## config.mk

```make
export PLATFORM = asap7
export DESIGN_NAME = gp_cmd_arbiter
export DESIGN_NICKNAME = d
export VERILOG_FILES = /design/src/rtl/gp_cmd_arbiter.sv
export SDC_FILE = /design/constraint.sdc
export NUM_CORES = 1
export LEC_CHECK = 0
export ABC_AREA = 1
export BUFFER_PORTS_ARGS = -buffer_cell BUFx2_ASAP7_75t_R
export CORE_ASPECT_RATIO = 0.5
export CORE_MARGIN = 3
export CORE_UTILIZATION = 50
export CORNER = TC
export CTS_CLUSTER_SIZE = 16
export DETAILED_ROUTE_END_ITERATION = 12
export PLACE_DENSITY = 0.77
export SLEW_MARGIN = 20
export SYNTH_ARGS = -nofsm -noshare
export SYNTH_HDL_FRONTEND = slang
export SYNTH_SLANG_ARGS = --single-unit
```

## constraint.sdc

```tcl
# times in ps, capacitances in fF
create_clock -name clk -period 830 [get_ports clk]
set_input_delay 0 -clock clk [delete_from_list [all_inputs] [get_ports clk]]
set_output_delay 0 -clock clk [all_outputs]
set_load 3 [all_outputs]
```

## src/rtl/gp_cmd_arbiter.sv

```systemverilog
// Multi-channel draw-command front end: per-channel FIFOs and a round-robin issuer on the gp_en/gp_finish handshake.
// Optional WAIT-state watchdog enabled by defining GP_ARB_TIMEOUT_EN.
module gp_cmd_arbiter #(
    parameter int unsigned NUM_CH      = 2,
    parameter int unsigned DEPTH       = 4,
    parameter int unsigned OP_W        = 1,
    parameter int unsigned X_W         = 10,
    parameter int unsigned Y_W         = 9,
    parameter int unsigned ARG_W       = 12,
    parameter int unsigned TIMEOUT_CYC = 65535,
    localparam int unsigned CMD_W      = OP_W + 2 * X_W + 2 * Y_W + ARG_W
) (
    input  logic                      clk,
    input  logic                      rst,
    input  logic [NUM_CH-1:0]         cmd_valid,
    output logic [NUM_CH-1:0]         cmd_ready,
    input  logic [NUM_CH*CMD_W-1:0]   cmd_data,
    output logic [NUM_CH-1:0]         cmd_done,
    output logic                      gp_en,
    output logic [OP_W-1:0]           gp_opcode,
    output logic [X_W-1:0]            gp_tl_x,
    output logic [Y_W-1:0]            gp_tl_y,
    output logic [X_W-1:0]            gp_br_x,
    output logic [Y_W-1:0]            gp_br_y,
    output logic [ARG_W-1:0]          gp_arg,
    input  logic                      gp_finish,
    output logic                      busy,
    output logic                      timeout_err
);

    localparam int unsigned AW    = $clog2(DEPTH);
    localparam int unsigned PTR_W = AW + 1;
    localparam int unsigned CH_W  = (NUM_CH > 1) ? $clog2(NUM_CH) : 1;

    typedef struct packed {
        logic [OP_W-1:0]  opcode;
        logic [X_W-1:0]   tl_x;
        logic [Y_W-1:0]   tl_y;
        logic [X_W-1:0]   br_x;
        logic [Y_W-1:0]   br_y;
        logic [ARG_W-1:0] arg;
    } cmd_t;

    typedef enum logic [1:0] {
        IDLE  = 2'd0,
        ISSUE = 2'd1,
        WAIT  = 2'd2
    } state_t;

    state_t              state_q, state_d;
    logic [CH_W-1:0]     rr_q, rr_d;
    logic [CH_W-1:0]     grant_q, grant_d;
    cmd_t                gp_cmd_q, gp_cmd_d;
    logic                gp_en_q, gp_en_d;
    logic [NUM_CH-1:0]   cmd_done_q, cmd_done_d;
    logic [NUM_CH-1:0]   cmd_ready_q, cmd_ready_d;
    logic                busy_q, busy_d;
    logic [PTR_W-1:0]    wr_ptr_q [NUM_CH];
    logic [PTR_W-1:0]    wr_ptr_d [NUM_CH];
    logic [PTR_W-1:0]    rd_ptr_q [NUM_CH];
    logic [PTR_W-1:0]    rd_ptr_d [NUM_CH];
    logic [CMD_W-1:0]    mem_q    [NUM_CH][DEPTH];

    logic [NUM_CH-1:0]   push;
    logic [NUM_CH-1:0]   pop;
    logic [NUM_CH-1:0]   nonempty;
    logic                any_ne_d;
    logic                found;
    logic [CH_W-1:0]     gnt;
    logic [CH_W-1:0]     cand;
    cmd_t                head;

`ifdef GP_ARB_TIMEOUT_EN
    localparam int unsigned TO_W = ($clog2(TIMEOUT_CYC + 1) > 16) ? $clog2(TIMEOUT_CYC + 1) : 16;
    logic [TO_W-1:0]     to_cnt_q, to_cnt_d;
    logic                timeout_err_q, timeout_err_d;
`else
    localparam int unsigned unused_timeout_cyc = TIMEOUT_CYC;
`endif

    // Arbitration, FSM next state, FIFO pointer and status updates.
    always_comb begin
        state_d     = state_q;
        rr_d        = rr_q;
        grant_d     = grant_q;
        gp_cmd_d    = gp_cmd_q;
        gp_en_d     = 1'b0;
        cmd_done_d  = '0;
        cmd_ready_d = cmd_ready_q;
        push        = cmd_valid & cmd_ready_q;
        pop         = '0;
        found       = 1'b0;
        gnt         = '0;
        cand        = '0;
        any_ne_d    = 1'b0;
`ifdef GP_ARB_TIMEOUT_EN
        to_cnt_d      = to_cnt_q;
        timeout_err_d = 1'b0;
`endif

        for (int i = 0; i < NUM_CH; i++) begin
            nonempty[i] = (wr_ptr_q[i] != rd_ptr_q[i]);
        end

        // First non-empty channel at or after the round-robin pointer.
        for (int k = 0; k < NUM_CH; k++) begin
            cand = CH_W'((int'(rr_q) + k) % NUM_CH);
            if (!found && nonempty[cand]) begin
                found = 1'b1;
                gnt   = cand;
            end
        end
        head = cmd_t'(mem_q[gnt][rd_ptr_q[gnt][AW-1:0]]);

        case (state_q)
            IDLE: begin
                if (found) begin
                    pop[gnt] = 1'b1;
                    gp_cmd_d = head;
                    grant_d  = gnt;
                    rr_d     = (gnt == CH_W'(NUM_CH - 1)) ? '0 : gnt + CH_W'(1);
                    gp_en_d  = 1'b1;
                    state_d  = ISSUE;
                end
            end
            ISSUE: begin
                state_d = WAIT;
`ifdef GP_ARB_TIMEOUT_EN
                to_cnt_d = '0;
`endif
            end
            WAIT: begin
                if (gp_finish) begin
                    cmd_done_d[grant_q] = 1'b1;
                    state_d             = IDLE;
                end
`ifdef GP_ARB_TIMEOUT_EN
                else if (to_cnt_q == TO_W'(TIMEOUT_CYC - 1)) begin
                    cmd_done_d[grant_q] = 1'b1;
                    timeout_err_d       = 1'b1;
                    state_d             = IDLE;
                end else begin
                    to_cnt_d = to_cnt_q + TO_W'(1);
                end
`endif
            end
            default: state_d = IDLE;
        endcase

        for (int i = 0; i < NUM_CH; i++) begin
            wr_ptr_d[i]    = wr_ptr_q[i] + PTR_W'(push[i]);
            rd_ptr_d[i]    = rd_ptr_q[i] + PTR_W'(pop[i]);
            cmd_ready_d[i] = ((wr_ptr_d[i] - rd_ptr_d[i]) != PTR_W'(DEPTH));
            if (wr_ptr_d[i] != rd_ptr_d[i]) begin
                any_ne_d = 1'b1;
            end
        end
        busy_d = (state_d != IDLE) || any_ne_d;
    end

    // Control and status registers.
    always_ff @(posedge clk) begin
        if (rst) begin
            state_q     <= IDLE;
            rr_q        <= '0;
            grant_q     <= '0;
            gp_cmd_q    <= '0;
            gp_en_q     <= 1'b0;
            cmd_done_q  <= '0;
            cmd_ready_q <= '1;
            busy_q      <= 1'b0;
            for (int i = 0; i < NUM_CH; i++) begin
                wr_ptr_q[i] <= '0;
                rd_ptr_q[i] <= '0;
            end
`ifdef GP_ARB_TIMEOUT_EN
            to_cnt_q      <= '0;
            timeout_err_q <= 1'b0;
`endif
        end else begin
            state_q     <= state_d;
            rr_q        <= rr_d;
            grant_q     <= grant_d;
            gp_cmd_q    <= gp_cmd_d;
            gp_en_q     <= gp_en_d;
            cmd_done_q  <= cmd_done_d;
            cmd_ready_q <= cmd_ready_d;
            busy_q      <= busy_d;
            wr_ptr_q    <= wr_ptr_d;
            rd_ptr_q    <= rd_ptr_d;
`ifdef GP_ARB_TIMEOUT_EN
            to_cnt_q      <= to_cnt_d;
            timeout_err_q <= timeout_err_d;
`endif
        end
    end

    // FIFO storage; contents are don't-care until written, so no reset.
    always_ff @(posedge clk) begin
        for (int i = 0; i < NUM_CH; i++) begin
            if (push[i]) begin
                mem_q[i][wr_ptr_q[i][AW-1:0]] <= cmd_data[i*CMD_W +: CMD_W];
            end
        end
    end

    assign cmd_ready = cmd_ready_q;
    assign cmd_done  = cmd_done_q;
    assign gp_en     = gp_en_q;
    assign gp_opcode = gp_cmd_q.opcode;
    assign gp_tl_x   = gp_cmd_q.tl_x;
    assign gp_tl_y   = gp_cmd_q.tl_y;
    assign gp_br_x   = gp_cmd_q.br_x;
    assign gp_br_y   = gp_cmd_q.br_y;
    assign gp_arg    = gp_cmd_q.arg;
    assign busy      = busy_q;
`ifdef GP_ARB_TIMEOUT_EN
    assign timeout_err = timeout_err_q;
`else
    assign timeout_err = 1'b0;
`endif

endmodule

```

# After elaboration in Yosys (flattened, before gate mapping)
# Memory sizes are Yosys's and may differ from the RTL's.
# Index checks and enable logic that the tools add are counted.
[totals]
register_bits = 73
ramBits = 408
in_bits = 107
out_inout_bits = 58
wordCells = 101
n_memories = 1
[mem_list]
columns = ["memory", "words", "width", "rd", "rd_ports_with_merged_regs", "wr", "line", "rtl"]
rows = [
  ["mem_q", 2, 204, 1, 0, 2, "62", "logic [CMD_W-1:0] mem_q [NUM_CH][DEPTH];"],
]
[op_classes]
addsub = 8
order_cmp = 12
n_eq_ne = 8
mux = 35
bitwise_logic = 8
reduce_logical = 12
[op_table]
columns = ["op", "count"]
rows = [
  ["204-bit 2-to-1 mux", 2],
  ["51-bit demux with 2-bit select", 2],
  ["51-bit 2-to-1 mux", 4],
  ["51-bit binary-select mux with 2-bit select", 1],
  ["1-bit 2-to-1 mux", 16],
  ["2-bit 2-to-1 mux", 7],
  ["3-bit by 1-bit adder with 3-bit output", 4],
  ["3-bit != test", 4],
  ["3-bit >= comparator (second input constant)", 3],
  ["2-bit inverter with 3-bit output", 3],
  ["1-bit by 2-bit < comparator with 1-bit output (second input constant)", 4],
  ["3-bit by 1-bit < comparator with 1-bit output (second input constant)", 2],
  ["3-bit != test (second input constant)", 2],
  ["2-bit one-hot mux with 3 select lines", 1],
  ["3-bit subtractor", 2],
  ["1-bit logical AND", 5],
  ["1-bit inverter", 3],
  ["3-bit OR reduction", 1],
  ["1-bit adder (second input constant)", 2],
  ["2-bit bitwise AND", 1],
  ["1-bit demux with 1-bit select", 2],
  ["2-bit by 1-bit equality test with 1-bit output (second input constant)", 1],
  ["2-bit equality test (second input constant)", 1],
  ["1-bit >= comparator (second input constant)", 2],
  ["other kinds (8)", 8],
]

# Depth between registers and ports, before layout
# Gate-level depths: netlist of the first run.
[logic_depth]
ltp_word = 18
mapped_depth = 15
mapped_depth_nobuf = 11

# Worst setup path before layout of the first run
# OpenSTA, ideal clock, no wires.
[synth_timing]
path_kind = "reg-to-reg"
from = "register rd_ptr_q[1] in the netlist's numbering"
to = "register gp_cmd_q (netlist bit gp_br_x[3])"
setup_time_ps = 21.1
arrival_ps = 335.8
required_ps = 808.9
slack_ps = 473.1
stages_incl_launch_ff = 14
path_buffers = 3
synth_period_minus_slack_ps = 356.9
cell_sequence = "DFFHQNx1 XOR2x2 NOR2x1 NAND2x1 OAI21x1 BUFx6f NAND2x1 OAI21x1 BUFx3 BUFx4f AO21x1 AOI21x1 NOR2x1 AOI21x1"
[synth_via]
elab_chain_cells = 15
elab_cells_between_ends = 21
classes_between = "eq/ne: 1; mux: 14; bitwise: 2; reduce/logical: 3; memory: 1"
[synth_rtl]
columns = ["item", "line", "rtl"]
rows = [
  ["from (decl)", "60", "logic [PTR_W-1:0] rd_ptr_q [NUM_CH];"],
  ["from (signal assigned)", "190", "rd_ptr_q <= rd_ptr_d;"],
  ["3-bit != test", "102", "nonempty[i] = (wr_ptr_q[i] != rd_ptr_q[i]);"],
  ["1-bit 2-to-1 mux (implied by the code) (2 in series)", "108", "if (!found && nonempty[cand]) begin"],
  ["1-bit 2-to-1 mux", "108", ""],
  ["1-bit zero test", "108", ""],
  ["1-bit logical AND", "108", ""],
  ["1-bit 2-to-1 mux", "108", ""],
  ["1-bit inverter with 2-bit output (implied by the code)", "113", "head = cmd_t'(mem_q[gnt][rd_ptr_q[gnt][AW-1:0]]);"],
  ["2-bit 2-to-1 mux (implied by the code) (3 in series)", "113", ""],
  ["2-bit inverter with 3-bit output (implied by the code)", "113", ""],
  ["51-bit binary-select mux with 2-bit select", "113", ""],
  ["51-bit 2-to-1 mux (implied by the code) (2 in series)", "113", ""],
  ["to (signal assigned)", "184", "gp_cmd_q <= gp_cmd_d;"],
  ["to (decl)", "53", "cmd_t gp_cmd_q, gp_cmd_d;"],
]
# Several ways; a longest one is shown, not always the timed one. The select of a mux whose other input is x is not followed.
# A chain may end at the register's enable or synchronous reset.

# Worst setup path after layout of the first run
[layout_timing]
from = "register rd_ptr_q[0] in the netlist's numbering"
to = "register gp_cmd_q (netlist bit gp_tl_y[2])"
# Same word-level chain as after synthesis.

==> results of run 1 <==
-- final timing paths --
path / from / endpoint / slack [ps] / cells after the start
hold reg to reg: mem_q[1][135] / mem_q[1][135] / 65 / 2
setup reg to reg: rd_ptr_q[0] / gp_tl_y[2] / 133 / 12
setup / recovery: rd_ptr_q[0] / gp_tl_y[2] / 133 / 12
hold / removal: cmd_valid[1] / wr_ptr_q[1] / 3 / 5
-- final cells by class --
class | instances | share of cell area, %
clock buffers | 39 | 2.98
repair buffers | 686 | 13.9
multi-input cells | 1697 | 41.6
flip-flops and latches | 481 | 36.3
tie cells | 1 | 0.0113
inverters | 338 | 3.84
well taps | 166 | 1.25
clock inverters | 2 | 0.196
-- routing by layer --
layer / routed length [um] / vias up / GRT usage, % / share of wire [%]
M6: 0 / 0 / 0 / 0
M2: 2600 / 12848 / 18.3 / 37
M7: 0 / - / 0 / 0
M4: 651 / 220 / 1.36 / 9.3
M5: 322 / 0 / 2.25 / 4.6
M1: - / 9638 / - / -
M3: 3460 / 1157 / 17.1 / 49
-- synth_stat cells --
| cell type | n |
|---|---|
| XOR2x2 | 8 |
| NOR3x1 | 6 |
| AND3x1 | 7 |
| BUFx6f | 8 |
| XOR2x1 | 1 |
| INVx1 | 336 |
| BUFx2 | 158 |
| INVx2 | 2 |
| OAI21x1 | 34 |
| XNOR2x2 | 4 |
| NAND2x1 | 354 |
| OR3x1 | 1 |
| AOI21x1 | 145 |
| DFFHQNx1 | 481 |
| BUFx4f | 4 |
| OA211x2 | 1 |
| OA21x2 | 352 |
| AND2x2 | 25 |
| NAND3x1 | 4 |
| AND4x1 | 1 |
| AND5x1 | 2 |
| TIELOx1 | 1 |
| BUFx5 | 2 |
| AO21x1 | 420 |
| NOR2x1 | 332 |
| BUFx3 | 18 |
| BUFx4 | 1 |
-- state kept, by name (all words and copies together), names as in the netlist, 2 cells and up --
signal / flops
gp_tl_y: 9
gp_br_x: 10
mem_q: 408
cmd_ready: 2
gp_arg: 12
gp_br_y: 9
cmd_done: 2
gp_tl_x: 10
wr_ptr_q: 6
rd_ptr_q: 6
state_q: 2
-- kinds of logic after synthesis --
group | Yosys count
xor gates and xnor gates | 13
other | 1
and+or+nand+nor | 732
buffers and inverters | 529
AOI/OAI and AO/OA | 952
DFF | 481
-- worst min-delay path, delay by kind of cell --
family | cells | cell delay [ps]
and+or+nand+nor | 2 | 42
xor gates and xnor gates | 1 | 32
buffers and inverters | 2 | 34
-- through the flow --
stage               instance area [um^2]  utilization (%)
floorplan                            331                -
global placement                     335             51.8
detailed placement                   335             51.8
CTS                                  384             59.2
global route                         386             59.7
finish                               386             59.7
-- where the power goes --
part / switching (mW) / internal [mW] / total (mW)
registers: 0.109 / 1.06 / 1.17
clock network: 0.249 / 0.296 / 0.546
logic: 0.830 / 0.718 / 1.55
-- what timing repair did --
item | 4_1_cts | 5_1_grt
gates resized for setup | 0 | 0
hold buffers | 494 | 0
endpoints found under the hold margin | 425 | 0
==> metrics.yaml, run 1 <==
status:
  status: "finished clean"
setup_path:
  worstPathMaxFanout: 111
  required_ps: 899
  cpPeakStageDelay_ps: 86
  crit_buf_inv: 3
  crit_path_end_kind: "register"
  cp_top_family: "buffers and inverters"
  crit_slowest_cell: "DFFHQNx1"
  critPathLaunchType: "register"
  crit_arrival_ps: 766
  path_class: "reg2reg"
  crit_chain: "XOR2x1, NOR2x1, NAND2x1, OAI21x1, BUFx6f, BUFx10, BUFx24, OA21x2, AO21x1, AOI21x1, NOR2x1, AOI21x1"
drt:
  drt-initial-drc-count: 378
  drc: 0
  drt_wl_total_mm: 7.03
  drtPass1Iterations: 4
  ant_nets: 0
  avgViaCountPerCell: 7.00
  wl_per_cell_um: 2.06
  vias: 23863
clock_network:
  cts_buffers: 36
  cts_root_buffer: "BUFx8"
  cts_sinks: 481
  cts_setup_buffers: 0
  htreeDepth: 2
  cts_buffer_depth: 3
  path_clk_slew_ps: 14
  clk_latency_ps: 92
  cts_tree: "built"
final_layout:
  finalNonFillerCells: 3410
  n_antenna_cell: 0
  finalNetCount: 3348
  multiInputGateArea_um2: 161
  layout_common_cells: "BUFx2 (658), DFFHQNx1 (481), AO21x1 (420)"
  drive_gt1_share_pct: 34.5
  regArea_um2: 140
  num-fill-cells: 3141
  final_common_cell: "BUFx2"
  syn_to_final_growth_pct: 16.8
synth:
  synth.avg_cell_area_um2: 0.122
  synth_nets: 2815
  synth_comb_area_leader: "compound AO/OA/AOI/OAI gates"
  ys_warn_count: 1
  synthSimpleGateAreaFrac_pct: 19.6
  synth_top_cell_by_area: "DFFHQNx1"
  synthCells: 2708
  synth_fa_ha_area_share_pct: 0
  synth.top_cell.area_share_pct: 42.4
  syn_area_um2: 331
  synth.area.top_cells: "DFFHQNx1 (42%), AO21x1 (11%), OA21x2 (11%)"
  synthDistinctLibCells: 27
  ys_seq_elements: 481
  synth_compound_gate_area_share_pct: 28.3
  yosys.area_share.xor_xnor_pct: 0.635
  synth-seq-area-share_pct: 42.4
run:
  cap_violations: 0
timing:
  fin_ws_ps: 133
  slew_viol_final: 0
  period_share_pct: 84.0
  tightest_slew_ps: 292
  hold_slack_ps: 2.78
  relSlewSlack_pct: 8.63
  max_clock_freq_ghz: 1.43
  fin_tns_setup_ps: 0
  period_needed_ps: 697
  hold_violations: 0
  grt_setup_unrepaired: "no"
  fin_skew_ps: 9.31
  setup_viol: 0
placed_design:
  dp_slack_ps: 272
  dp_cells: 2868
  io_buffers: 163
  hpwl_mm: 3.87
  gp_congestion: 0.537
die:
  die_area_um2: 1020
  die_x_um: 42.4
  row_count: 66
  die_h_um: 24.2
  core_area_um2: 648
  pin_count: 165
  start_util_pct: 51.1
grt:
  grt_max_degree: 141
  grt_pass1_wl_mm: 11.0
  grt_pass1_vias: 22175
  overflow: 0
  grt_use_total_pct: 8.08
min_path:
  min_path_type: "in2reg"
power_and_ir_drop:
  vdd_drop_max_mv: 6.12
  pwr_density_cell_nw_per_um2: 8450
  total_power_mw: 3.26
  leakagePower_nw: 335
Power figures use the tool's default switching activity.
==> inputs of run 2 (changes only) <==
Settings changed: PLACE_DENSITY 0.77 to 0.79.
Clock period 830 ps to 560 ps, I/O delays scaled along.
==> run 2 against run 1 <==
  * Utilization hardly changed
  * First-iteration DRC count is 16% higher
  * Clock skew hardly changed
  * Sequential power is 49% higher
  * Non-clock buffer count is 1 higher
  * Die area stayed put
  * Combinational power is 49% higher
  * Register-to-register slack worse by 120 ps
  * Wire length is 2.3% higher
  * Critical path type unchanged
  * Critical endpoint is now gp_tl_x[5]
  * Largest power group unchanged
  * Highest routed layer unchanged
==> metrics.yaml, run 2 (synthesis results as in run 1) <==
setup_path:
  crit_buf_inv: 3  # unchanged
  crit_chain: "XOR2x1, NOR2x1, NAND2x1, OAI21x1, BUFx24, BUFx24, BUFx12f, OA21x2, AO21x1, AOI21x1, NOR2x1, AOI21x1"
  crit_path_end_kind: "register"
  startpoint: "rd_ptr_q[0]"
  r2r_slack_ps: 10  # -123 ps
  cp_top_family: "buffers and inverters"
  required_ps: 634  # -265 ps
  crit_slowest_cell: "DFFHQNx1"
  critPathLaunchType: "register"
  worstReg2RegStart: "rd_ptr_q[0]"
  worstPathMaxFanout: 96  # -14%
  cpPeakStageDelay_ps: 85  # about the same
  crit_arrival_ps: 624  # -142 ps
  path_class: "reg2reg"
die:
  pin_count: 165  # unchanged
  die_h_um: 24.2  # unchanged
  row_count: 66  # unchanged
  die_area_um2: 1020  # unchanged
  die_x_um: 42.4  # unchanged
  core_area_um2: 648  # unchanged
  start_util_pct: 51.1  # unchanged
clock_network:
  htreeDepth: 2  # unchanged
  cts_root_buffer: "BUFx8"
  cts_setup_buffers: 0  # unchanged
  cts_buffers: 36  # unchanged
  clk_latency_ps: 93  # about the same
  cts_buffer_depth: 3  # unchanged
  cts_sinks: 481  # unchanged
  path_clk_slew_ps: 14  # about the same
  cts_tree: "built"
placed_design:
  io_buffers: 163  # unchanged
  hpwl_mm: 4.16  # +7.5%
  gp_congestion: 0.545  # +1.6%
timing:
  fin_tns_setup_ps: 0  # unchanged
  period_share_pct: 98.2  # +14 points
  hold_violations: 0  # unchanged
  slew_viol_final: 0  # unchanged
  max_clock_freq_ghz: 1.82  # +27%
  relSlewSlack_pct: 22.0  # +13 points
  tightest_slew_ps: 250  # -42.8 ps
  period_needed_ps: 550  # -147 ps
  fin_skew_ps: 9.31  # +0.00245 ps
  setup_viol: 0  # unchanged
  grt_setup_unrepaired: "no"
final_layout:
  drive_gt1_share_pct: 34.5  # about the same
  final_common_cell: "BUFx2"
  n_antenna_cell: 0  # unchanged
  syn_to_final_growth_pct: 16.9  # about the same
  layout_common_cells: "BUFx2 (646), DFFHQNx1 (481), AO21x1 (420)"
  finalNetCount: 3349  # +0.030%
  largest_reg_flops: 408  # unchanged
  post-route-util_pct: 59.7  # about the same
status:
  status: "finished clean"
drt:
  avgViaCountPerCell: 6.99  # about the same
  vias: 23855  # -0.034%
  drc: 0  # unchanged
  drt-initial-drc-count: 438  # +16%
  drtPass1Iterations: 4  # unchanged
  drt_wl_total_mm: 7.19  # +2.3%
  wl_per_cell_um: 2.11  # +2.2%
  ant_nets: 0  # unchanged
power_and_ir_drop:
  pwr_density_cell_nw_per_um2: 12500  # +48%
  vdd_drop_max_mv: 5.65  # -7.8%
  leakagePower_nw: 337  # +0.67%
min_path:
  hp-start: "rst"
  min_path_type: "in2reg"
grt:
  grt_pass1_wl_mm: 11.2  # +1.3%
  grt_use_total_pct: 8.25  # +0.17 points
  overflow: 0  # unchanged
  grt_max_degree: 109  # -23%
  grt_pass1_vias: 22183  # +0.036%
run:
  cap_violations: 0  # unchanged
==> run 2: changes by cell type in the layout (fill, tap and decap cells not counted) <==
| cell | previous run | this run |
|---|---|---|
| CKINVDCx11 | 2 | 1 |
| BUFx24 | 5 | 6 |
| BUFx6f | 7 | 13 |
| BUFx3 | 10 | 18 |
| INVx8 | 0 | 2 |
| BUFx16f | 33 | 32 |
| BUFx2 | 658 | 646 |
| BUFx10 | 5 | 3 |
==> run 2: cell type report <==
cell class,instances,area [um^2]
Fill cell,3024,261
Tie cell,1,0.0437
Sequential cell,481,140
Clock inverter,3,0.671
Multi-Input combinational cell,1697,161
Clock buffer,38,11.2
Timing Repair Buffer,687,54.3
Tap cell,166,4.84
Inverter,338,14.8
==> run 2: power breakdown <==
| group | switching [mW] | internal, mW |
|---|---|---|
| clock | 0.369 | 0.428 |
| sequential | 0.164 | 1.57 |
| combinational | 1.24 | 1.07 |
| total | 1.77 | 3.07 |
==> run 2: timing repair <==
action                                  CTS  global route
endpoints found under the hold margin   418             3
hold buffers                            481             1
endpoints found under the setup margin    0             8
resized for setup                         0             4
==> run 2: tightest hold or removal path, cell delays in order <==
cell and delay (ps):
BUFx2 72, NOR2x1 24, NAND2x1 8
==> run 2: per-stage QoR <==
stage / total power, mW / hold slack [ps] / instances / setup slack, ps / instance area [um^2]
after floorplan: 3.76 / 10.8 / 2708 / 203 / 331
after global placement: 3.93 / 32.2 / 2883 / 95.7 / 337
after detailed placement: 3.95 / 32.5 / 2883 / 90.1 / 337
after CTS: 4.81 / 0.0365 / 3405 / 83.7 / 384
after global routing: 5.00 / 0.956 / 3411 / 5.04 / 387
final: 4.84 / 1.84 / 3411 / 9.88 / 387
==> run 2: worst paths after layout <==
check / to / cells past startpoint
setup / recovery: gp_tl_x[5] / 12
hold / removal: cmd_ready[0] / 3
hold reg to reg: mem_q[1][125] / 2
setup reg to reg: gp_tl_x[5] / 12
==> run 2: per-layer routing <==
metal / vias to the layer above / wire, um / GRT usage [%]
M3: 1309 / 3510 / 17.3
M6: 0 / 0 / 0
M2: 12653 / 2540 / 18.3
M4: 254 / 738 / 1.45
M7: - / 0 / 0
M5: 0 / 398 / 2.84
M1: 9639 / - / -
==> inputs of run 3 (changes only) <==
Settings changed: PLACE_DENSITY 0.79 to 0.77, RECOVER_POWER from default to 25.
Clock period 560 ps to 660 ps, I/O delays scaled along.
==> run 3 against run 2 <==
  * Non-clock buffer count grew 6
  * Critical path type unchanged
  * The flow now finishes with violations (max-capacitance violations, max-slew violations)
  * Flip-flop and latch count is the same
  * Die area is the same
  * Combinational power shrank 15%
  * Clock power shrank 15%
  * Clock skew grew 0.53 ps
  * Critical endpoint is now gp_tl_y[2]
==> metrics.yaml, run 3 (synthesis results as in run 1) <==
die:
  die_area_um2: 1020  # unchanged
  die_h_um: 24.2  # unchanged
  row_count: 66  # unchanged
  pin_count: 165  # unchanged
  die_x_um: 42.4  # unchanged
  start_util_pct: 51.1  # unchanged
  core_area_um2: 648  # unchanged
clock_network:
  cts_tree: "built"
  cts_setup_buffers: 0  # unchanged
  cts_buffers: 36  # unchanged
  cts_sinks: 481  # unchanged
  clk_latency_ps: 93  # about the same
  cts_root_buffer: "BUFx8"
  cts_buffer_depth: 3  # unchanged
  path_clk_slew_ps: 17  # +3 ps
  htreeDepth: 2  # unchanged
drt:
  drt_wl_total_mm: 7.22  # +0.50%
  drtPass1Iterations: 4  # unchanged
  drt-m2-wl_mm: 2.70  # +6.1%
  vias: 23979  # +0.52%
  m3_length_mm: 3.54  # +1.1%
  routed-wl-m4_um: 632  # -14%
  wl_per_cell_um: 2.11  # +0.32%
  drc: 0  # unchanged
  avgViaCountPerCell: 7.02  # +0.34%
  ant_nets: 0  # unchanged
  drt-initial-drc-count: 429  # -2.1%
min_path:
  hold_depth: 7  # +4
  hp-start: "cmd_data[30]"
  min_path_type: "in2reg"
  min_to: "mem_q[0][183]"
timing:
  hold_violations: 0  # unchanged
  relSlewSlack_pct: -73.9  # -96 points
  slew_viol_final: 103  # +103
  tightest_slew_ps: 556  # +307 ps
  setup_viol: 0  # unchanged
  max_clock_freq_ghz: 1.83  # +0.76%
  grt_setup_unrepaired: "no"
  period_needed_ps: 546  # -4.14 ps
  fin_skew_ps: 9.84  # +0.527 ps
  fin_tns_setup_ps: 0  # unchanged
  fin_ws_ps: 114  # +104 ps
  period_share_pct: 82.7  # -16 points
setup_path:
  crit_chain: "XOR2x1, NOR2x1, NAND2x1, OAI21x1, BUFx10, BUFx24, OA21x2, AO21x1, AOI21x1, NOR2x1, AOI21x1"
  cp_top_family: "compound AO/OA/AOI/OAI gates"
  critPathLaunchType: "register"
  crit_arrival_ps: 615  # -9 ps
  crit_buf_inv: 2  # -1
  crit_path_end_kind: "register"
  required_ps: 729  # +95 ps
  r2r_cells: 11  # -1
  crit_slowest_cell: "DFFHQNx1"
  path_class: "reg2reg"
  r2r_slack_ps: 114  # +104 ps
  r2r_end: "gp_tl_y[2]"
  worstPathMaxFanout: 87  # -9.4%
  cpPeakStageDelay_ps: 87  # about the same
  startpoint: "rd_ptr_q[0]"
  worstReg2RegStart: "rd_ptr_q[0]"
power_and_ir_drop:
  pwr-share-seq_pct: 35.9  # about the same
  combPwrFrac_pct: 47.6  # about the same
  p_int_mw: 2.60  # -15%
  clock_power_share_pct: 16.5  # about the same
  power_switching_mw: 1.50  # -15%
  leakagePower_nw: 331  # -1.6%
  vdd_drop_max_mv: 6.72  # +19%
  pwr_density_cell_nw_per_um2: 10700  # -15%
  switching_share_pct: 36.6  # about the same
placed_design:
  gp_congestion: 0.554  # +1.7%
  place_area_um2: 337  # -0.15%
  dp_slack_ps: 181  # +90.9 ps
  hpwl_mm: 4.29  # +3.1%
  io_buffers: 163  # unchanged
  dp_cells: 2882  # -0.035%
final_layout:
  syn_to_final_growth_pct: 16.5
  finalNonFillerCells: 3417  # +0.18%
  final_common_cell: "BUFx2"
  n_antenna_cell: 0  # unchanged
  drive_gt1_share_pct: 34.6  # +0.12 points
  finalNetCount: 3355  # +0.18%
  fin_area_um2: 385  # -0.37%
  largest_reg_flops: 408  # unchanged
  layout_common_cells: "BUFx2 (657), DFFHQNx1 (481), AO21x1 (420)"
grt:
  grt_pass1_wl_mm: 11.2  # +0.21%
  grt_pass1_vias: 22099  # -0.38%
  overflow: 0  # unchanged
  grt_use_total_pct: 8.25  # about the same
  grt_max_degree: 159  # +46%
status:
  violations: "max-capacitance violations, max-slew violations"
  status: "finished with violations"
run:
  cap_violations: 1  # +1
run 3: worst max-delay path by stage:
stage / end / cells after the start
4_1_cts: gp_arg[10] / 12
3_5_place_dp: gp_br_y[1] / 12
2_1_floorplan: gp_br_x[3] / 13
6_report: gp_tl_y[2] / 11
5_1_grt: gp_tl_y[6] / 11
3_3_place_gp: gp_br_y[1] / 12
run 3: power groups by stage:
stage | logic, mW | clock network (mW) | registers [mW]
after global routing | 2.04 | 0.702 | 1.49
after global placement | 1.84 | 0 | 1.50
final | 1.96 | 0.676 | 1.47
after detailed placement | 1.85 | 0 | 1.50
after CTS | 1.93 | 0.677 | 1.47
after floorplan | 1.71 | 0 | 1.48
run 3: per-stage QoR:
stage | utilization [%] | hold slack [ps] | power (mW)
after floorplan | - | 10.8 | 3.19
after global placement | 52.0 | 32.1 | 3.34
after detailed placement | 52.0 | 32.4 | 3.35
after CTS | 59.4 | 0.00438 | 4.08
after global routing | 59.5 | 1.79 | 4.23
final | 59.5 | 4.02 | 4.10
run 3: area by class of cell:
cell class,instances,area (um^2)
fillers,3110,262
multi-input cells,1697,161
flip-flops and latches,481,140
repair buffers,693,52.8
inverters,338,14.8
clock buffers,38,11.2
well taps,166,4.84
clock inverters,3,0.671
tie cells,1,0.0437
run 3: repair_timing:
action	4_1_cts	5_1_grt
hold buffers	492	0
endpoints found under the hold margin	423	0
gates resized for setup	0	0
run 3: worst reg2reg max path, stage delays in order, from the launching register on:
cell and delay (ps):
DFFHQNx1 87, XOR2x1 41, NOR2x1 17, NAND2x1 20, OAI21x1 46, BUFx10 60, BUFx24 75, OA21x2 106
AO21x1 24, AOI21x1 15, NOR2x1 19, AOI21x1 14
run 3: layer usage:
layer | part of all wire [%] | up-vias | GRT usage, %
M1 | - | 9652 | -
M2 | 37 | 12935 | 18.5
M3 | 49 | 1171 | 17.5
M4 | 8.8 | 221 | 1.38
M5 | 4.8 | 0 | 2.40
M6 | 0 | 0 | 0
M7 | 0 | - | 0
